[src/rtl/latmon_pkg.sv]
// latmon_pkg
// Shared constants and types for the multi-channel latency monitor.
//   LATMON_CNT_W   default timestamp / latency width
//   LATMON_DEPTH   default outstanding starts per channel
//   LATMON_ERR_W   width of the dropped / orphan error counters
//   LATMON_SUM_XW  extra headroom bits of the optional latency accumulator
//   latmon_stats_t per-channel statistics record at the default width
// Optional feature macro: LATMON_SUM_EN (adds the latency accumulator).
package latmon_pkg;

    localparam int LATMON_CNT_W  = 16;
    localparam int LATMON_DEPTH  = 8;
    localparam int LATMON_ERR_W  = 8;
    localparam int LATMON_SUM_XW = 16;

    typedef struct packed {
        logic [LATMON_CNT_W-1:0]               last;
        logic [LATMON_CNT_W-1:0]               min;
        logic [LATMON_CNT_W-1:0]               max;
        logic [LATMON_CNT_W-1:0]               n_samples;
        logic [LATMON_ERR_W-1:0]               n_dropped;
        logic [LATMON_ERR_W-1:0]               n_orphan;
`ifdef LATMON_SUM_EN
        logic [LATMON_CNT_W+LATMON_SUM_XW-1:0] sum;
`endif
    } latmon_stats_t;

endpackage

[src/rtl/latmon_channel.sv]
// latmon_channel
// One monitor channel: start/stop edge detection, a timestamp FIFO holding the
// outstanding starts, and the latency statistics of this channel.
// Ports:
//   clk, rst (async, active-low), clear (sync clear of FIFO and stats)
//   start, stop      level inputs, rising edge = one event
//   ts               shared free-running timestamp
//   sample_valid     one-cycle pulse when a latency sample is produced
//   busy             FIFO non-empty
//   lat_last/min/max, n_samples, n_dropped, n_orphan   channel statistics
//   lat_sum          saturating latency accumulator (only with LATMON_SUM_EN)
module latmon_channel
    import latmon_pkg::*;
#(
    parameter int CNT_W = LATMON_CNT_W,
    parameter int DEPTH = LATMON_DEPTH
) (
    input  logic                    clk,
    input  logic                    rst,
    input  logic                    clear,
    input  logic                    start,
    input  logic                    stop,
    input  logic [CNT_W-1:0]        ts,
    output logic                    sample_valid,
    output logic                    busy,
    output logic [CNT_W-1:0]        lat_last,
    output logic [CNT_W-1:0]        lat_min,
    output logic [CNT_W-1:0]        lat_max,
    output logic [CNT_W-1:0]        n_samples,
    output logic [LATMON_ERR_W-1:0] n_dropped,
    output logic [LATMON_ERR_W-1:0] n_orphan
`ifdef LATMON_SUM_EN
    ,
    output logic [CNT_W+LATMON_SUM_XW-1:0] lat_sum
`endif
);

    localparam int AW = $clog2(DEPTH);

    logic                    start_q_reg, stop_q_reg;
    logic [AW:0]             wr_ptr_reg, rd_ptr_reg;
    logic                    seen_reg;
    logic                    sample_valid_reg;
    logic [CNT_W-1:0]        lat_last_reg, lat_min_reg, lat_max_reg, n_samples_reg;
    logic [LATMON_ERR_W-1:0] n_dropped_reg, n_orphan_reg;
    logic [CNT_W-1:0]        mem [DEPTH];

    logic             start_ev, stop_ev, empty, full;
    logic             push, pop, take, drop_inc, orphan_inc;
    logic [CNT_W-1:0] head, lat;

    always_comb begin
        start_ev   = start & ~start_q_reg;
        stop_ev    = stop & ~stop_q_reg;
        empty      = (wr_ptr_reg == rd_ptr_reg);
        full       = (wr_ptr_reg[AW] != rd_ptr_reg[AW]) &&
                     (wr_ptr_reg[AW-1:0] == rd_ptr_reg[AW-1:0]);
        // Shallow FIFO: asynchronous head read so the pop and the latency
        // subtraction complete in the event cycle.
        head       = mem[rd_ptr_reg[AW-1:0]];
        pop        = ~clear & stop_ev & ~empty;
        // A stop meeting a start on an empty FIFO is a zero-latency sample.
        take       = ~clear & stop_ev & (~empty | start_ev);
        // A same-cycle pop frees the slot, so a full FIFO still accepts.
        push       = ~clear & start_ev & ~(stop_ev & empty) & (~full | stop_ev);
        drop_inc   = ~clear & start_ev & full & ~stop_ev;
        orphan_inc = ~clear & stop_ev & empty & ~start_ev;
        lat        = pop ? (ts - head) : '0;
    end

    always_ff @(posedge clk) begin
        if (push) begin
            mem[wr_ptr_reg[AW-1:0]] <= ts;
        end
    end

    always_ff @(posedge clk or negedge rst) begin
        if (!rst) begin
            start_q_reg      <= 1'b0;
            stop_q_reg       <= 1'b0;
            wr_ptr_reg       <= '0;
            rd_ptr_reg       <= '0;
            seen_reg         <= 1'b0;
            sample_valid_reg <= 1'b0;
            lat_last_reg     <= '0;
            lat_min_reg      <= '0;
            lat_max_reg      <= '0;
            n_samples_reg    <= '0;
            n_dropped_reg    <= '0;
            n_orphan_reg     <= '0;
        end else begin
            // Edge registers keep tracking through clear so no spurious
            // event appears when clear drops.
            start_q_reg <= start;
            stop_q_reg  <= stop;
            if (clear) begin
                wr_ptr_reg       <= '0;
                rd_ptr_reg       <= '0;
                seen_reg         <= 1'b0;
                sample_valid_reg <= 1'b0;
                lat_last_reg     <= '0;
                lat_min_reg      <= '0;
                lat_max_reg      <= '0;
                n_samples_reg    <= '0;
                n_dropped_reg    <= '0;
                n_orphan_reg     <= '0;
            end else begin
                sample_valid_reg <= take;
                if (push) wr_ptr_reg <= wr_ptr_reg + 1'b1;
                if (pop)  rd_ptr_reg <= rd_ptr_reg + 1'b1;
                if (drop_inc && (n_dropped_reg != '1)) n_dropped_reg <= n_dropped_reg + 1'b1;
                if (orphan_inc && (n_orphan_reg != '1)) n_orphan_reg <= n_orphan_reg + 1'b1;
                if (take) begin
                    lat_last_reg <= lat;
                    if (!seen_reg || (lat < lat_min_reg)) lat_min_reg <= lat;
                    if (!seen_reg || (lat > lat_max_reg)) lat_max_reg <= lat;
                    seen_reg <= 1'b1;
                    if (n_samples_reg != '1) n_samples_reg <= n_samples_reg + 1'b1;
                end
            end
        end
    end

`ifdef LATMON_SUM_EN
    logic [CNT_W+LATMON_SUM_XW-1:0] lat_sum_reg;
    logic [CNT_W+LATMON_SUM_XW:0]   sum_next;

    always_comb begin
        sum_next = {1'b0, lat_sum_reg} + (CNT_W+LATMON_SUM_XW+1)'(lat);
    end

    always_ff @(posedge clk or negedge rst) begin
        if (!rst) begin
            lat_sum_reg <= '0;
        end else if (clear) begin
            lat_sum_reg <= '0;
        end else if (take) begin
            lat_sum_reg <= sum_next[CNT_W+LATMON_SUM_XW] ? '1
                                                         : sum_next[CNT_W+LATMON_SUM_XW-1:0];
        end
    end

    assign lat_sum = lat_sum_reg;
`endif

    assign sample_valid = sample_valid_reg;
    assign busy         = ~empty;
    assign lat_last     = lat_last_reg;
    assign lat_min      = lat_min_reg;
    assign lat_max      = lat_max_reg;
    assign n_samples    = n_samples_reg;
    assign n_dropped    = n_dropped_reg;
    assign n_orphan     = n_orphan_reg;

endmodule

[src/rtl/latency_monitor.sv]
// latency_monitor
// Multi-channel trigger-to-response latency monitor. Each channel timestamps
// start edges and matches every stop edge to the oldest outstanding start.
// Ports:
//   clk, rst (async, active-low), clear (sync clear of FIFOs and statistics)
//   start[NCH], stop[NCH]   per-channel level inputs, rising edge = event
//   sel                     readback channel select (registered mux, 1 cycle)
//   sample_valid[NCH]       per-channel sample pulse
//   lat_last/min/max, n_samples, n_dropped, n_orphan   stats of channel sel
//   lat_sum                 latency accumulator of channel sel (LATMON_SUM_EN)
//   busy[NCH]               per-channel FIFO non-empty
// Optional feature macro: LATMON_SUM_EN.
module latency_monitor
    import latmon_pkg::*;
#(
    parameter int  NCH   = 4,
    parameter int  CNT_W = LATMON_CNT_W,
    parameter int  DEPTH = LATMON_DEPTH,
    localparam int SEL_W = (NCH > 1) ? $clog2(NCH) : 1
) (
    input  logic                    clk,
    input  logic                    rst,
    input  logic                    clear,
    input  logic [NCH-1:0]          start,
    input  logic [NCH-1:0]          stop,
    input  logic [SEL_W-1:0]        sel,
    output logic [NCH-1:0]          sample_valid,
    output logic [CNT_W-1:0]        lat_last,
    output logic [CNT_W-1:0]        lat_min,
    output logic [CNT_W-1:0]        lat_max,
    output logic [CNT_W-1:0]        n_samples,
    output logic [LATMON_ERR_W-1:0] n_dropped,
    output logic [LATMON_ERR_W-1:0] n_orphan,
`ifdef LATMON_SUM_EN
    output logic [CNT_W+LATMON_SUM_XW-1:0] lat_sum,
`endif
    output logic [NCH-1:0]          busy
);

    logic [CNT_W-1:0]        ts_reg;
    logic [CNT_W-1:0]        ch_last [NCH];
    logic [CNT_W-1:0]        ch_min [NCH];
    logic [CNT_W-1:0]        ch_max [NCH];
    logic [CNT_W-1:0]        ch_samples [NCH];
    logic [LATMON_ERR_W-1:0] ch_dropped [NCH];
    logic [LATMON_ERR_W-1:0] ch_orphan [NCH];

    // Shared timestamp; clear leaves it running.
    always_ff @(posedge clk or negedge rst) begin
        if (!rst) ts_reg <= '0;
        else      ts_reg <= ts_reg + 1'b1;
    end

`ifdef LATMON_SUM_EN
    logic [CNT_W+LATMON_SUM_XW-1:0] ch_sum [NCH];
    logic [CNT_W+LATMON_SUM_XW-1:0] lat_sum_reg;
`endif

    generate
        for (genvar gi = 0; gi < NCH; gi++) begin : g_ch
            latmon_channel #(
                .CNT_W (CNT_W),
                .DEPTH (DEPTH)
            ) u_ch (
                .clk          (clk),
                .rst          (rst),
                .clear        (clear),
                .start        (start[gi]),
                .stop         (stop[gi]),
                .ts           (ts_reg),
                .sample_valid (sample_valid[gi]),
                .busy         (busy[gi]),
                .lat_last     (ch_last[gi]),
                .lat_min      (ch_min[gi]),
                .lat_max      (ch_max[gi]),
                .n_samples    (ch_samples[gi]),
                .n_dropped    (ch_dropped[gi]),
                .n_orphan     (ch_orphan[gi])
`ifdef LATMON_SUM_EN
                ,
                .lat_sum      (ch_sum[gi])
`endif
            );
        end
    endgenerate

    logic [CNT_W-1:0]        lat_last_reg, lat_min_reg, lat_max_reg, n_samples_reg;
    logic [LATMON_ERR_W-1:0] n_dropped_reg, n_orphan_reg;

    // Registered readback; a select beyond NCH (non power-of-two NCH) reads 0.
    always_ff @(posedge clk or negedge rst) begin
        if (!rst) begin
            lat_last_reg  <= '0;
            lat_min_reg   <= '0;
            lat_max_reg   <= '0;
            n_samples_reg <= '0;
            n_dropped_reg <= '0;
            n_orphan_reg  <= '0;
`ifdef LATMON_SUM_EN
            lat_sum_reg   <= '0;
`endif
        end else if (int'(sel) < NCH) begin
            lat_last_reg  <= ch_last[sel];
            lat_min_reg   <= ch_min[sel];
            lat_max_reg   <= ch_max[sel];
            n_samples_reg <= ch_samples[sel];
            n_dropped_reg <= ch_dropped[sel];
            n_orphan_reg  <= ch_orphan[sel];
`ifdef LATMON_SUM_EN
            lat_sum_reg   <= ch_sum[sel];
`endif
        end else begin
            lat_last_reg  <= '0;
            lat_min_reg   <= '0;
            lat_max_reg   <= '0;
            n_samples_reg <= '0;
            n_dropped_reg <= '0;
            n_orphan_reg  <= '0;
`ifdef LATMON_SUM_EN
            lat_sum_reg   <= '0;
`endif
        end
    end

    assign lat_last  = lat_last_reg;
    assign lat_min   = lat_min_reg;
    assign lat_max   = lat_max_reg;
    assign n_samples = n_samples_reg;
    assign n_dropped = n_dropped_reg;
    assign n_orphan  = n_orphan_reg;
`ifdef LATMON_SUM_EN
    assign lat_sum   = lat_sum_reg;
`endif

endmodule

[config.mk]
export PLATFORM = asap7
export DESIGN_NAME = latency_monitor
export DESIGN_NICKNAME = d
export VERILOG_FILES = /design/src/rtl/latmon_pkg.sv /design/src/rtl/latmon_channel.sv /design/src/rtl/latency_monitor.sv
export SDC_FILE = /design/constraint.sdc
export NUM_CORES = 1
export LEC_CHECK = 0
export BUFFER_PORTS_ARGS = -buffer_cell BUFx2_ASAP7_75t_R
export CORE_ASPECT_RATIO = 0.5
export CORE_MARGIN = 1
export CORE_UTILIZATION = 45
export CORNER = BC
export CTS_BUF_LIST = BUFx16f_ASAP7_75t_R
export DETAILED_ROUTE_END_ITERATION = 8
export GPL_ROUTABILITY_DRIVEN = 0
export PLACE_DENSITY = 0.63
export SLEW_MARGIN = 40
export SYNTH_ARGS = -nofsm -noshare
export SYNTH_HDL_FRONTEND = slang
export SYNTH_SLANG_ARGS = --single-unit
[constraint.sdc]
# times in ps, capacitances in fF
create_clock -name clk -period 1415 [get_ports clk]
set_input_delay 70.75 -clock clk [delete_from_list [all_inputs] [get_ports clk]]
set_output_delay 70.75 -clock clk [all_outputs]
set_load 1 [all_outputs]
Word level (Yosys, flattened, before mapping)
Memories as Yosys holds them, arrays and structs flattened.
Index checks and enable logic that the tools add are counted.
Operators by class
  eq/ne operators: 24
  reductions and logical operators: 68
  $lt $le $gt $ge: 9
  $add $sub $neg: 25
  bitwise operators: 90
  mux-type cells: 118
Operators with widths (count)
  two-way mux 16 bit: 56
  two-way mux 8 bit: 20
  binary-select mux 16 bit (select 2 bit): 4
  adder 16 x 1 -> 16 bit, second input constant: 5
  adder 8 x 1 -> 8 bit, second input constant: 8
  greater-than comparator 16 bit: 4
  < comparator 16 bit: 4
  two-way mux 4 bit: 16
  inequality test 16 bit, second input constant: 4
  inequality test 8 bit, second input constant: 8
  nonzero test 2 bit: 32
  subtractor 16 bit: 4
  AND 1 bit: 52
  adder 4 x 1 -> 4 bit, second input constant: 8
  binary-select mux 8 bit (select 2 bit): 2
  inverter 1 bit: 29
  AND reduction 2 bit: 12
  two-way mux 1 bit: 20
  equality test 4 bit: 4
  equality test 3 bit: 4
  logical AND 1 bit: 12
  logical OR 1 bit: 8
  bitwise OR 1 bit: 8
  logical NOT 1 bit: 4
  3 further kinds: 6
Storage, ports and cells
  input port bits: 13
  RAM bits: 512
  output and inout port bits: 88
  memories: 4
  word-level logic and storage cells: 393
  flip-flop bits (word level): 464
Memories
  g_ch[0].u_ch.mem: words 8, bits a word 16, rd ports 1, clocked after Yosys merged registers in 0, wr ports 1, line latmon_channel.sv:46  | logic [CNT_W-1:0] mem [DEPTH];
  g_ch[1].u_ch.mem: words 8, bits a word 16, rd ports 1, clocked after Yosys merged registers in 0, wr ports 1, line latmon_channel.sv:46
  g_ch[2].u_ch.mem: words 8, bits a word 16, rd ports 1, clocked after Yosys merged registers in 0, wr ports 1, line latmon_channel.sv:46
  g_ch[3].u_ch.mem: words 8, bits a word 16, rd ports 1, clocked after Yosys merged registers in 0, wr ports 1, line latmon_channel.sv:46

Longest topological paths before layout
Gate-level depths: netlist (run 1).
  word-level depth: 10
  depth in mapped cells: 21
  depth with buffers taken out: 18

Modules after synthesis
From an unflattened synthesis (run 1), not the netlist that was laid out.
Second synthesis, totals
  cell total of the unflattened synthesis: 6587
  area total of the unflattened synthesis: 850.728 µm²
Modules (own cells, without submodules)
  latmon_channel at g_ch[2].u_ch: area an instance 193.506 µm², seq. area each 72.200 µm², times used 1, cells an instance 1481
  latmon_channel at g_ch[3].u_ch: area an instance 189.496 µm², seq. area each 72.200 µm², times used 1, cells an instance 1450
  latmon_channel at g_ch[1].u_ch: area an instance 188.228 µm², seq. area each 72.200 µm², times used 1, cells an instance 1429
  latmon_channel at g_ch[0].u_ch: area an instance 185.574 µm², seq. area each 72.200 µm², times used 1, cells an instance 1389
  latency_monitor: area an instance 93.924 µm², seq. area each 36.392 µm², times used 1, cells an instance 838

Worst setup path after synthesis (run 1)
OpenSTA, ideal clock, no wires.
  path type: register -> register
  start point: reg g_ch[0].u_ch.rd_ptr_reg[0]
  end point: reg g_ch[0].u_ch.lat_min_reg[13]
  path slack: 885.6 ps
  clock period less this slack: 529.4 ps
  arrival: 514.7 ps
  required time: 1400.3 ps
  stages on the path, launching flop included: 21
  library setup time: 14.7 ps
  cells stage by stage: DFFASRHQNx1 -> BUFx6f -> BUFx2 -> OA211x2 -> OR3x1 -> AND2x2 -> FAx1 -> NOR2x1 -> OR3x1 -> AO21x1 -> OR3x1 -> AND5x1 -> OR5x1 -> OA211x2 -> OR4x1 -> OR5x1 -> OA211x2 -> BUFx6f -> OAI21x1 -> BUFx6f -> AO21x2
Between the ends
  longest elaborated chain between the ends: 8
  elaborated cells on any way between the ends: 16
  those cells by class: 1 x add/sub; 1 x order compare; 1 x eq/ne; 4 x mux; 4 x bitwise; 4 x reduce/logical; 1 x memory
Ends and longest elaborated chain
  start, declared: line latmon_channel.sv:41  | logic [AW:0] wr_ptr_reg, rd_ptr_reg;
  start signal, assigned: line latmon_channel.sv:110  | if (pop) rd_ptr_reg <= rd_ptr_reg + 1'b1;
  branches (longest 8 deep; another with memory (8 x 16 bit))
  end signal, assigned: line latmon_channel.sv:115  | if (!seen_reg || (lat < lat_min_reg)) lat_min_reg <= lat;
  end, declared: line latmon_channel.sv:44  | logic [CNT_W-1:0] lat_last_reg, lat_min_reg, lat_max_reg, n_samples_reg;
Several ways; the timed one is not identified. The select of a mux whose other input is x is not followed.
A chain may end at the register's enable or synchronous reset.

Worst setup path after layout (run 1)
  start point: reg g_ch[0].u_ch.rd_ptr_reg[0]
  end point: reg g_ch[0].u_ch.lat_min_reg[8]
The elaborated chain is that of the path after synthesis.

==> flow_metrics.py, run 1 <==
metrics = {
    "cells_and_area": {
        "multiInputGateArea_um2": 473.6,
        "antenna_cells": 0,
        "post_route_cells_drive_above_1_share": 0.2891,
        "fill_cells": 9798,
        "syn_to_final_growth_pct": 4.078,
        "largest_register_ffs": 512,
        "finish.net_count": 6773,
        "ff_latch_area_um2": 325.2,
    },
    "status": {
        "status": "finished clean",
    },
    "worst_setup_path": {
        "crit_start": "g_ch[0].u_ch.rd_ptr_reg[0]$_DFFE_PN0P_",
        "cp_top_family": "compound AO/OA/AOI/OAI gates",
        "crit_path_max_fanout": 51,
        "end_kind": "flop",
        "cp_cell_sequence": "BUFx6f -> BUFx16f -> INVx2 -> NAND2x1 -> AO33x2 -> NOR3x1 -> OR4x1 -> OA21x2 -> OA211x2 -> OR5x1 -> OA211x2 -> OR4x1 -> OR5x1 -> OA211x2 -> OAI21x1 -> AO21x2",
        "r2r-end": "g_ch[0].u_ch.lat_min[8]$_DFFE_PN0P_",
        "timing.critical_path.to": "g_ch[0].u_ch.lat_min[8]$_DFFE_PN0P_",
        "startpoint_type": "flop",
        "crit_buf_inv": 3,
        "regToRegSetupSlack_ps": 742,
        "cp_slowest_stage_delay_ps": 71,
        "r2r_start": "g_ch[0].u_ch.rd_ptr_reg[0]$_DFFE_PN0P_",
        "cp.depth": 16,
        "worst_ep_required_time_ps": 1474,
        "slowest_stage": "INVx2",
        "cp_common_cell": "OA211x2",
        "r2r_cells": 16,
        "worstSetupPathType": "flop to flop",
        "critPathArrivalTime_ps": 732,
    },
    "logic_synthesis": {
        "ys_types": 57,
        "yosys.area.top_type": "DFFASRHQNx1",
        "syn_avg_cell_area_um2": 0.1317,
        "synth-seq-cells": 976,
        "synth_common_cells": "NAND2x1 (978), OA21x2 (582), INVx1 (520)",
        "netlist_area_um2": 857.3,
        "synthCells": 6507,
        "async_reset_ff_frac": 0.4754,
        "synth_most_common_cell": "NAND2x1",
        "yosysSeqAreaShare": 0.3793,
        "ys.flop_type": "DFFHQNx1",
        "synthTopCellsByArea": "DFFASRHQNx1 (21%), DFFHQNx1 (17%), NAND2x1 (10%), OA21x2 (6.9%), AO21x1 (4.9%)",
        "synth_top_area_share": 0.2052,
        "ys.warnings.count": 1,
    },
    "die": {
        "io_pins": 101,
        "initial_core_util": 0.4516,
        "core_area_mm2": 0.001898,
        "fp-row-count": 114,
        "die_area_mm2": 0.002094,
        "die_w_um": 63.73,
        "die_h_um": 32.86,
    },
    "timing": {
        "report.final.slew_viol_count": 0,
        "setup_tns_ps": 0,
        "period_needed_ps": 672.7,
        "grt_setup_unrepaired": "no",
        "hold_viol_final": 0,
        "final-setup-viol-count": 0,
        "period_share": 0.4754,
        "max_freq_mhz": 1487,
        "tightest_slew_ps": 192.1,
        "worst_slack_ps": 742.3,
        "max_slew_margin": 0.3996,
        "fin_skew_ps": 11.38,
    },
    "clocking": {
        "numCtsBuffers": 48,
        "clk_pin_slew_ps": 14,
        "clockRootBuffer": "BUFx16f",
        "numClockSinks": 976,
        "cts_setup_buffers": 0,
        "clock_latency_ps": 76,
        "cts_tree": "done",
        "clock_path_buffers": 3,
        "htree_levels": 2,
        "cts-resized-gates": 0,
    },
    "worst_hold_path": {
        "hold_path.class": "primary input to asynchronous set/reset pin",
    },
    "global_route": {
        "top_usage_layer": "M2",
        "grtUsagem3": 0.2421,
        "grt_max_degree": 130,
        "grt_overflow_total": 0,
        "grt_pass1_wl_um": 32550,
        "grt_use_total": 0.1258,
        "grt_use_m2": 0.3237,
        "grt_pass1_vias": 51430,
        "grtUsagem4": 0.03633,
    },
    "routing": {
        "drc": 0,
        "wirelength_um": 22860,
        "avgRoutedWirePerCell_um": 3.202,
        "antenna_left": 0,
        "dr.pass1.iters": 5,
        "routed_via_density": 8.774,
        "via_count": 62650,
        "drt-initial-drc-count": 1872,
    },
    "placed_design": {
        "pre_cts_slack_ps": 768.6,
        "place.port_buffers": 100,
        "dp_hpwl_um": 16170,
    },
    "power": {
        "ir_drop_mv": 1.428,
        "powerDensity_mw_per_mm2": 2868,
        "power_leakage_nw": 565.1,
        "total_power_mw": 2.559,
    },
    "job": {
        "drv_cap": 0,
    },
}
## cells by family after synthesis
logic type / synth area share
flip-flops: 0.3793
adder cells (fa/ha/maj): 0.01335
buffers and inverters: 0.06852
other: 0.00005102
XOR/XNOR: 0.03070
AND/OR/NAND/NOR: 0.2488
AO/OA/AOI/OAI: 0.2592
## final cells by class
class,instances,area share
clock inverters,39,0.003644
multi-input cells,4539,0.5308
inverters,527,0.02616
clock buffers,51,0.01833
tie cells,464,0.02275
well taps,344,0.01124
flip-flops and latches,976,0.3645
repair buffers,200,0.02260
## routing by layer
| metal | routed length [µm] | vias up |
|---|---|---|
| M1 | - | 22530 |
| M2 | 9151 | 35730 |
| M3 | 10530 | 4083 |
| M4 | 2821 | 304 |
| M5 | 359 | 2 |
| M6 | 1 | 0 |
| M7 | 0 | - |
## per-stage QoR
step           instances  hold WS, ps  cell area (µm²)    util
2_1_floorplan       6970        28.26            877.5       -
3_3_place_gp        7001        34.63            864.5  0.4554
3_5_place_dp        7014        35.12            866.7  0.4566
4_1_cts             7121        3.239            887.5  0.4676
5_1_grt             7140        10.41            892.2  0.4701
6_report            7140        14.74            892.2  0.4701
## timing repair
item	4_1_cts	5_1_grt
setup endpoints to repair	0	0
endpoints found under the hold margin	11	0
hold buffers	17	0
## power by group
part | switching [mW] | internal, mW
sequential | 0.0662 | 0.964
combinational | 0.449 | 0.345
clock | 0.390 | 0.344
total | 0.905 | 1.65
## worst min path at each step
stage | cells after the start | slack, ps | endpoint
floorplan | 0 | 28 | ts_reg[0]$_DFF_PN0_
global placement | 1 | 35 | g_ch[1].u_ch.mem[0][13]$_DFFE_PP_
detailed placement | 1 | 35 | g_ch[0].u_ch.mem[4][13]$_DFFE_PP_
CTS | 3 | 3 | g_ch[2].u_ch.start_q_reg$_DFF_PN0_
global route | 2 | 10 | g_ch[0].u_ch.n_orphan[3]$_DFFE_PN0P_
finish | 2 | 15 | g_ch[0].u_ch.n_orphan[3]$_DFFE_PN0P_
## cells in the final DEF, fill, tap and decap left out, drive strengths merged, types with 220 or more instances in the layout
cell	synthesis	routed
OA21	582	582
DFFHQN	512	512
AND3	310	310
OR3	242	242
OA211	288	288
TIEHI	1	464
DFFASRHQN	464	464
NOR2	220	220
BUF	464	251
INV	527	564
AO21	493	493
NAND2	979	979
Power figures use the tool's default switching activity.
==> inputs of run 2 (changes only) <==
clock period = 620 ps   (was 1415 ps; I/O delays follow)
==> run 2 against run 1 <==
  * Count of clock-buffer cells in the layout is 2 higher
  * Combinational power is 130% higher
  * Largest cell class unchanged
  * Clock skew grew 1.5 ps
  * Register-to-register slack lost 710 ps
  * Via count is 1.4% higher
==> flow_metrics.py, run 2 (synthesis results as in run 1) <==
metrics = {
    "clocking": {
        "clk_pin_slew_ps": 17,
        "numClockSinks": 976,
        "clockRootBuffer": "BUFx16f",
        "htree_levels": 2,
        "cts_tree": "done",
        "numCtsBuffers": 49,
        "cts_setup_buffers": 0,
        "clock_latency_ps": 78,
        "clock_path_buffers": 3,
    },
    "global_route": {
        "grt_pass1_vias": 52320,
        "grt_pass1_wl_um": 32920,
        "grt_overflow_total": 0,
        "grt_use_total": 0.1264,
        "grt_max_degree": 113,
    },
    "worst_setup_path": {
        "cp_top_family": "simple AND/OR/NAND/NOR gates",
        "r2r-end": "g_ch[2].u_ch.lat_max[8]$_DFFE_PN0P_",
        "critPathArrivalTime_ps": 642,
        "r2r_start": "g_ch[2].u_ch.rd_ptr_reg[0]$_DFFE_PN0P_",
        "slowest_stage": "DFFASRHQNx1",
        "worstSetupPathType": "flop to flop",
        "cp_cell_sequence": "BUFx3 -> BUFx6f -> NAND2x1 -> AO33x2 -> OR3x1 -> AND4x1 -> AO211x2 -> AO221x1 -> XNOR2x2 -> NOR2x1 -> OA222x2 -> OA211x2 -> OR4x2 -> NAND2x2 -> OA21x2",
        "startpoint_type": "flop",
        "r2r_cells": 15,
        "cp_slowest_stage_delay_ps": 65,
        "crit_path_max_fanout": 48,
        "worst_ep_required_time_ps": 676,
        "crit_buf_inv": 2,
        "regToRegSetupSlack_ps": 34,
        "end_kind": "flop",
    },
    "power": {
        "total_power_mw": 5.901,
        "power_leakage_nw": 568.9,
        "ir_drop_mv": 3.655,
        "powerDensity_mw_per_mm2": 6570,
    },
    "die": {
        "die_area_mm2": 0.002094,
        "initial_core_util": 0.4516,
        "die_h_um": 32.86,
        "io_pins": 101,
        "fp-row-count": 114,
        "core_area_mm2": 0.001898,
        "die_w_um": 63.73,
    },
    "routing": {
        "avgRoutedWirePerCell_um": 3.176,
        "dr.pass1.iters": 4,
        "via_count": 63530,
        "drt-initial-drc-count": 1800,
        "wirelength_um": 22900,
        "dr_wl_m4_um": 2715,
        "routed_via_density": 8.812,
        "wl_m3_um": 10640,
        "antenna_left": 0,
        "drc": 0,
        "drt-m2-wl_um": 9140,
        "top_layer_used": "M6",
    },
    "cells_and_area": {
        "layout_commonest_cell": "NAND2x1",
        "syn_to_final_growth_pct": 4.764,
        "post_route_cells_drive_above_1_share": 0.2963,
        "final_util": 0.4732,
        "fill_cells": 9900,
        "multiInputGateArea_um2": 473.6,
        "largest_register_ffs": 512,
        "antenna_cells": 0,
        "mostFrequentLayoutCells": "NAND2x1 (973), OA21x2 (582), INVx1 (527), DFFHQNx1 (512), AO21x1 (482)",
        "final_design_area_no_fill_um2": 898.1,
        "ff_latch_area_um2": 325.2,
        "finish.net_count": 6841,
    },
    "status": {
        "status": "finished clean",
    },
    "timing": {
        "max_slew_margin": 0.4304,
        "report.final.slew_viol_count": 0,
        "max_freq_mhz": 1706,
        "period_share": 0.9453,
        "grt_setup_unrepaired": "no",
        "hold_viol_final": 0,
        "tightest_slew_ps": 182.3,
        "setup_tns_ps": 0,
        "period_needed_ps": 586.1,
        "fin_skew_ps": 12.91,
        "final-setup-viol-count": 0,
    },
    "placed_design": {
        "dp_hpwl_um": 16570,
        "place.port_buffers": 100,
        "place_area_um2": 872.0,
    },
    "worst_hold_path": {
        "hold_path.class": "primary input to asynchronous set/reset pin",
    },
    "job": {
        "drv_cap": 0,
    },
}
-- run 2: cell count changes in the layout (fill, tap and decap cells not counted), sizes merged --
cell	previous run	this run
CKINVDC	2	4
INV	564	562
BUF	251	320
-- run 2: cell type report --
type / instances / area share
Clock buffer: 53 / 0.01893
Clock inverter: 39 / 0.004334
Tap cell: 344 / 0.01117
Timing Repair Buffer: 267 / 0.02753
Multi-Input combinational cell: 4539 / 0.5274
Inverter: 527 / 0.02597
Sequential cell: 976 / 0.3621
Tie cell: 464 / 0.02260
-- run 2: worst max-delay path by stage --
stage | slack (ps) | start | end | depth (start not counted)
finish | 34 | g_ch[2].u_ch.rd_ptr_reg[0]$_DFFE_PN0P_ | g_ch[2].u_ch.lat_max[8]$_DFFE_PN0P_ | 15
global route | 22 | g_ch[2].u_ch.rd_ptr_reg[0]$_DFFE_PN0P_ | g_ch[2].u_ch.lat_max[8]$_DFFE_PN0P_ | 15
CTS | 42 | g_ch[0].u_ch.rd_ptr_reg[0]$_DFFE_PN0P_ | g_ch[0].u_ch.lat_min[6]$_DFFE_PN0P_ | 15
detailed placement | 57 | g_ch[0].u_ch.rd_ptr_reg[0]$_DFFE_PN0P_ | g_ch[0].u_ch.lat_min[10]$_DFFE_PN0P_ | 15
global placement | 57 | g_ch[0].u_ch.rd_ptr_reg[0]$_DFFE_PN0P_ | g_ch[0].u_ch.lat_min[6]$_DFFE_PN0P_ | 15
floorplan | 91 | g_ch[0].u_ch.rd_ptr_reg[0]$_DFFE_PN0P_ | g_ch[0].u_ch.lat_min[13]$_DFFE_PN0P_ | 20
-- run 2: tightest hold or removal path, stage by stage --
cell and delay [ps]:
BUFx2 10, BUFx2 11, BUFx2 12, BUFx8 19, BUFx6f 21
-- run 2: power by group --
part	switching [mW]	internal, mW
clock network	0.907	0.817
registers	0.149	2.20
logic	1.03	0.793
-- run 2: timing repair --
action / 4_1_cts / 5_1_grt
hold endpoints to repair: 135 / 0
hold buffers: 49 / 0
setup endpoints to repair: 0 / 0
-- run 2: metrics by stage --
| stage | worst slack [ps] | std cells | hold slack, ps |
|---|---|---|---|
| final | 33.89 | 7209 | 11.45 |
| after global routing | 22.27 | 7209 | 9.694 |
| after CTS | 41.61 | 7203 | 0.9092 |
| after detailed placement | 56.72 | 7062 | 34.16 |
| after global placement | 56.51 | 7050 | 34.04 |
| after floorplan | 90.65 | 6970 | 14.10 |
-- run 2: metal layers --
metal	global-route usage	vias to the layer above
M1	-	22670
M2	0.3245	36360
M3	0.2458	4194
M4	0.03341	300
M5	0.01475	8
M6	0	0
M7	0	-
